$ cat src/rtl/axis_pkt_pkg.sv
// Shared types and constants for the AXI-Stream packet sink.
// Holds the stall FSM state enum, the pkt_len width and LFSR helpers.
package axis_pkt_pkg;

    typedef enum logic {
        ACCEPT = 1'b0,
        HOLD   = 1'b1
    } stall_state_t;

    localparam int PKT_LEN_W = 16;

    function automatic logic [PKT_LEN_W-1:0] sat_inc(
        input logic [PKT_LEN_W-1:0] v
    );
        return (v == {PKT_LEN_W{1'b1}}) ? v : v + 1'b1;
    endfunction

`ifdef AXIS_PKT_SINK_RAND_STALL_EN
    localparam logic [15:0] LFSR_SEED = 16'hACE1;

    // Fibonacci LFSR, taps 16,14,13,11 (maximal length)
    function automatic logic [15:0] lfsr_next(input logic [15:0] s);
        return {s[14:0], s[15] ^ s[13] ^ s[12] ^ s[10]};
    endfunction
`endif

endpackage

$ cat src/rtl/axis_pkt_fifo.sv
// First-word fall-through beat FIFO for the packet sink.
// Ports: clk, rst (sync high), wr_en/wr_data push, rd_en pop,
// rd_data shows the head, full flags no free slot.
module axis_pkt_fifo #(
    parameter int WIDTH = 33,
    parameter int DEPTH = 64
) (
    input  logic             clk,
    input  logic             rst,
    input  logic             wr_en,
    input  logic [WIDTH-1:0] wr_data,
    input  logic             rd_en,
    output logic [WIDTH-1:0] rd_data,
    output logic             full
);

    localparam int AW = $clog2(DEPTH);

    logic [WIDTH-1:0] mem [DEPTH];
    logic [AW:0]      wptr;
    logic [AW:0]      rptr;
    logic             empty;
    logic             do_wr;
    logic             do_rd;

    // Extra pointer MSB separates full (MSBs differ) from empty.
    assign full  = (wptr[AW] != rptr[AW]) &&
                   (wptr[AW-1:0] == rptr[AW-1:0]);
    assign empty = (wptr == rptr);

    assign do_rd = rd_en && !empty;
    // A pop in the same cycle frees the slot a full push needs.
    assign do_wr = wr_en && (!full || do_rd);

    assign rd_data = mem[rptr[AW-1:0]];

    always_ff @(posedge clk) begin
        if (rst) begin
            wptr <= '0;
            rptr <= '0;
        end else begin
            if (do_wr) wptr <= wptr + 1'b1;
            if (do_rd) rptr <= rptr + 1'b1;
        end
    end

    always_ff @(posedge clk) begin
        if (do_wr) mem[wptr[AW-1:0]] <= wr_data;
    end

endmodule

$ cat src/rtl/axis_pkt_sink.sv
// Store-and-forward AXI-Stream packet sink with optional backpressure.
// Ports: clk, rst (sync high); s_axis_* slave input; rd_* FWFT pop
// port; pkt_done/pkt_len per-packet report; pkt_count packets held;
// err_oversize sticky. Macro AXIS_PKT_SINK_RAND_STALL_EN selects an
// LFSR-driven 0..7 cycle stall instead of the fixed STALL count.
module axis_pkt_sink
    import axis_pkt_pkg::*;
#(
    parameter int TDATA_WIDTH = 32,
    parameter int DEPTH       = 64,
    parameter int STALL       = 0
) (
    input  logic                   clk,
    input  logic                   rst,
    input  logic [TDATA_WIDTH-1:0] s_axis_tdata,
    input  logic                   s_axis_tlast,
    input  logic                   s_axis_tvalid,
    output logic                   s_axis_tready,
    input  logic                   rd_en,
    output logic [TDATA_WIDTH-1:0] rd_data,
    output logic                   rd_last,
    output logic                   rd_valid,
    output logic                   pkt_done,
    output logic [PKT_LEN_W-1:0]   pkt_len,
    output logic [$clog2(DEPTH):0] pkt_count,
    output logic                   err_oversize
);

    localparam int CW = $clog2(DEPTH) + 1;
    localparam logic [CW-1:0] ONE = 1;

    stall_state_t state;
    stall_state_t state_nxt;

    logic [15:0]            hold_cnt;
    logic [15:0]            hold_cnt_nxt;
    logic [15:0]            hold_len;
    logic [15:0]            stall_len;
    logic [PKT_LEN_W-1:0]   beat_cnt;
    logic [TDATA_WIDTH:0]   head;
    logic                   full;
    logic                   accept;
    logic                   pop;
    logic                   acc_last;
    logic                   pop_last;

    assign s_axis_tready = !rst && (state == ACCEPT) && !full;
    // A full FIFO with no complete packet releases the partial one.
    assign rd_valid = !rst && ((pkt_count != '0) || full);

    assign accept   = s_axis_tvalid && s_axis_tready;
    assign pop      = rd_en && rd_valid;
    assign acc_last = accept && s_axis_tlast;
    assign pop_last = pop && rd_last;

    assign rd_data = head[TDATA_WIDTH:1];
    assign rd_last = head[0];

    axis_pkt_fifo #(
        .WIDTH (TDATA_WIDTH + 1),
        .DEPTH (DEPTH)
    ) u_fifo (
        .clk     (clk),
        .rst     (rst),
        .wr_en   (accept),
        .wr_data ({s_axis_tdata, s_axis_tlast}),
        .rd_en   (pop),
        .rd_data (head),
        .full    (full)
    );

`ifdef AXIS_PKT_SINK_RAND_STALL_EN
    logic [15:0] lfsr;

    always_ff @(posedge clk) begin
        if (rst) lfsr <= LFSR_SEED;
        else if (accept) lfsr <= lfsr_next(lfsr);
    end

    assign stall_len = {13'd0, lfsr[2:0]};
`else
    assign stall_len = 16'(STALL);
`endif

    always_ff @(posedge clk) begin
        if (rst) begin
            state    <= ACCEPT;
            hold_cnt <= '0;
            hold_len <= '0;
        end else begin
            state    <= state_nxt;
            hold_cnt <= hold_cnt_nxt;
            if (accept) hold_len <= stall_len;
        end
    end

    // HOLD lasts exactly hold_len cycles.
    always_comb begin
        state_nxt    = state;
        hold_cnt_nxt = hold_cnt;
        unique case (state)
            ACCEPT: begin
                if (accept && (stall_len != '0)) begin
                    state_nxt    = HOLD;
                    hold_cnt_nxt = '0;
                end
            end
            HOLD: begin
                if (hold_cnt == hold_len - 16'd1) begin
                    state_nxt    = ACCEPT;
                    hold_cnt_nxt = '0;
                end else begin
                    hold_cnt_nxt = hold_cnt + 16'd1;
                end
            end
        endcase
    end

    always_ff @(posedge clk) begin
        if (rst) begin
            pkt_count <= '0;
        end else begin
            unique case ({acc_last, pop_last})
                2'b10:   pkt_count <= pkt_count + ONE;
                2'b01:   pkt_count <= pkt_count - ONE;
                default: pkt_count <= pkt_count;
            endcase
        end
    end

    always_ff @(posedge clk) begin
        if (rst) begin
            beat_cnt <= '0;
            pkt_done <= 1'b0;
            pkt_len  <= '0;
        end else begin
            pkt_done <= acc_last;
            if (acc_last) begin
                pkt_len  <= sat_inc(beat_cnt);
                beat_cnt <= '0;
            end else if (accept) begin
                beat_cnt <= sat_inc(beat_cnt);
            end
        end
    end

    always_ff @(posedge clk) begin
        if (rst) err_oversize <= 1'b0;
        else if (full && (pkt_count == '0)) err_oversize <= 1'b1;
    end

endmodule
$ cat config.mk
export PLATFORM = asap7
export DESIGN_NAME = axis_pkt_sink
export DESIGN_NICKNAME = d
export VERILOG_FILES = /design/src/rtl/axis_pkt_pkg.sv /design/src/rtl/axis_pkt_fifo.sv /design/src/rtl/axis_pkt_sink.sv
export SDC_FILE = /design/constraint.sdc
export NUM_CORES = 2
export LEC_CHECK = 0
export BUFFER_PORTS_ARGS = -buffer_cell BUFx2_ASAP7_75t_R
export CAP_MARGIN = 0
export CORE_MARGIN = 1
export CORE_UTILIZATION = 60
export CORNER = WC
export CTS_CLUSTER_SIZE = 8
export DETAILED_ROUTE_END_ITERATION = 6
export PLACE_DENSITY = 0.76
export SLEW_MARGIN = 40
export SYNTH_ARGS = -nofsm -noshare
export SYNTH_HDL_FRONTEND = slang
export SYNTH_SLANG_ARGS = --single-unit
$ cat constraint.sdc
# times in ps, capacitances in fF
create_clock -name clk -period 800 [get_ports clk]
set_clock_uncertainty 10 [all_clocks]
set_input_delay 80 -clock clk [delete_from_list [all_inputs] [get_ports clk]]
set_output_delay 80 -clock clk [all_outputs]
set_load 1 [all_outputs]
==> run_results.csv <==
group,metric,value,unit
run_status,run_status,"finished, violations left",
run_status,violations,"setup timing",
sta,finalCriticalPeriod,917,ps
global_routing,grt_start_max_net_pins,70,
routing,drt-total-wl,38000,um
synthesis,ys.warnings.count,1,
critical_path,critPathTopFamily,"compound AO/OA/AOI/OAI gates",
synthesis,syn_area_per_cell,0.126,um^2
sta,max_freq,1090,MHz
floorplanning,fp.dieH,51.5,um
final_layout,layout-drive-gt1-share,25.3,%
final_layout,final_cell_mix,"AO21x1, DFFHQNx1, NOR2x1, AND2x2, OA211x2",
global_routing,grt_pass1_vias,93700,
clock_network,clockBufferDepth,4,
critical_path,crit_path_max_fanout,34,
sta,hold_violations,0,
global_routing,grtUsageTotal,16.6,%
clock_network,clk_latency,188,ps
synthesis,synth-seq-area-share,43.4,%
final_layout,multi_input_area,733,um^2
routing,viasPerCell,8.66,
pwr,ir_drop,2.99,mV
sta,rsz0062_at_grt,"yes",
clock_network,cts_root_buffer,"BUFx16f",
routing,wl_per_cell,3.11,um
synthesis,synth_cell_types,40,
pwr,p_leak,24300,nW
final_layout,final_core_util,67.3,%
sta,max_slew.worst_pin.slew,198,ps
floorplanning,fp-row-count,183,
critical_path,crit_buf_inv,4,
critical_path,crit_path_frequent_cell,"AO21x1",
synthesis,netlist_instances,11700,
synthesis,syn-num-nets,11700,
critical_path,critPathCaptureType,"output port",
final_layout,fin_nets,11800,
final_layout,fill_cells,11300,
critical_path,critPathArrivalTime,827,ps
sta,setup_viol,34,
critical_path,required,710,ps
global_routing,grt_pass1_wl,55100,um
pwr,p_total,0.00772,W
critical_path,crit_chain,"BUFx12f > BUFx12f > BUFx12f > AND2x4 > AO21x1 > AO21x1 > AO21x1 > OA211x2 > AO21x1 > OA211x2 > NOR2x2 > BUFx3",
clock_network,clkTransAtPathRegs,15,ps
final_layout,diodes,0,
floorplanning,dieArea,2660,um^2
floorplanning,start_util,60.2,%
placement,port_buffers,96,
final_layout,design_area,1650,um^2
synthesis,ys_seq_elements,2190,
sta,post-route-period-util,115,%
pwr,p_per_area,4690,nW/um^2
routing,num_vias,106000,
routing,dr.pass1.iters,5,
placement,dp_hpwl,23600,um
floorplanning,die_w,51.5,um
final_layout,syn2layout_area_growth,11.8,%
clock_network,cts.sinks,2190,
clock_network,cts_buffers,323,
critical_path,crit_type,"reg2out",
placement,gp_congestion,0.606,
sta,max_slew_margin,38.0,%
run,cap_violations,0,
sta,setup_slack,-117,ps
routing,ant_nets,0,
global_routing,grt_overflow,0,
critical_path,cpPeakStageDelay,124,ps
critical_path,cp.depth,12,
hold_path,hp-class,"in2reg",
sta,drv_slew,0,
final_layout,regArea,639,um^2
critical_path,cp_slowest_cell,"DFFHQNx3",
hold_path,holdPathStages,5,
final_layout,final_common_cell,"AO21x1",
routing,drt_iter0_drc,2451,
floorplanning,core-area,2440,um^2
placement,dpl_cell_area,1460,um^2
synthesis,netlist_area,1470,um^2
routing,drc,0,
critical_path,startpoint_type,"register",
critical_path,reg2regPathDepth,15,
floorplanning,ios,97,
clock_network,htreeDepth,5,
clock_network,cts_tree,"done",
==> cells in the mapped netlist <==
master    count  area (um^2)
OR4x1         6        0.612
OR2x2       106         9.27
AND3x1      139         12.2
AO21x1     3519          308
AO32x1        5        0.583
AND5x1        2        0.233
NOR2x1     2106          184
XOR2x2       15         2.41
BUFx2       984         71.7
BUFx6f       60         8.75
OR5x2         1        0.131
AND2x2      942         82.4
AOI221x1      3        0.612
AO31x2        1        0.233
NOR3x1        1        0.160
OR5x1         9         1.05
OA221x2       4        0.933
INVx1       237         10.4
OA22x2        6        0.875
XNOR2x1       1        0.175
NAND3x1       2        0.321
AND4x1       10         1.02
AOI211x1     10         1.75
OAI22x1       2        0.292
OAI21x1      80         9.33
AO21x2       51         5.21
OA211x2     429         50.0
NOR2x2       16         2.33
BUFx4f        1        0.117
OR3x1       194         17.0
BUFx3       130         11.4
OA21x2       83         8.47
AND2x4        1        0.146
AOI21x1      17         1.98
XNOR2x2      15         2.41
FAx1          1        0.204
BUFx12f       1        0.262
DFFHQNx1   2190          639
NAND2x1     294         25.7
AO221x1       6        0.875
==> sequential cells by signal (all words and copies together) (netlist names), named ones only <==
register and count:
u_fifo.mem 2112, beat_cnt 16, hold_cnt 16, pkt_len 16, pkt_count 7, u_fifo.rptr 7
u_fifo.wptr 7, err_oversize 1, pkt_done 1, state 1
==> worst min-delay path, delay by kind of cell <==
kind | cells | cell delay [ps]
buf+inv | 4 | 117
compound gates | 1 | 34
==> worst paths after layout <==
check / startpoint / end / slack [ps]
max: register / rd_data[22] / -117
max reg2reg: register / pkt_count[6]$_SDFFE_PP0P_ / -33
min: s_axis_tdata[7] / u_fifo.mem[48][8]$_DFFE_PP_ / 22
min reg2reg: pkt_len[6]$_SDFFE_PP0P_ / pkt_len[6]$_SDFFE_PP0P_ / 86
==> power by group <==
part	leakage, nW	total, W	switching (W)	internal [W]
clock network	3210	0.00429	0.00112	0.00316
registers	7200	0.00283	0.0000932	0.00273
logic	13900	0.000607	0.000254	0.000340
==> metal layers <==
layer / vias to the layer above / global-route usage (%) / wire length, um
M2: 57900 / 39.2 / 12900
M5: 14 / 2.69 / 836
M7: - / 0.0414 / 11
M1: 38900 / - / -
M6: 2 / 0 / 18
M3: 8311 / 34.3 / 18500
M4: 760 / 4.40 / 5770
==> kinds of logic after synthesis <==
| family | Yosys count | share of synthesized area, % |
|---|---|---|
| simple gates | 3829 | 22.9 |
| compound gates | 4216 | 26.4 |
| buf+inv | 1413 | 6.97 |
| xor+xnor | 31 | 0.339 |
| fa+ha+maj | 1 | 0.0139 |
| flops | 2190 | 43.4 |
==> metrics by stage <==
step / instances / setup TNS (ps) / hold WS (ps) / setup slack [ps]
global placement: 11600 / 0 / 84.1 / 11.2
CTS: 12200 / -3501 / 0.0376 / -127
detailed placement: 11600 / 0 / 85.2 / 23.3
floorplan: 11700 / 0 / 80.9 / 48.6
finish: 12200 / -2983 / 21.6 / -117
global route: 12200 / -3693 / 10.7 / -131
==> layout make-up <==
| type | instances | area share, % |
|---|---|---|
| Multi-Input combinational cell | 8077 | 44.5 |
| Sequential cell | 2190 | 38.8 |
| Clock buffer | 346 | 8.61 |
| Timing Repair Buffer | 909 | 6.47 |
| Tap cell | 458 | 0.812 |
| Inverter | 237 | 0.655 |
| Clock inverter | 6 | 0.0957 |
==> what timing repair did <==
item / 4_1_cts / 5_1_grt
cloned: 20 / 8
hold endpoints to repair: 942 / 8
setup buffers: 26 / 10
setup endpoints to repair: 33 / 34
gates resized for setup: 245 / 89
pin swaps: 23 / 12
hold buffers: 120 / 2
Note: power is estimated with default switching activity, not from simulation.
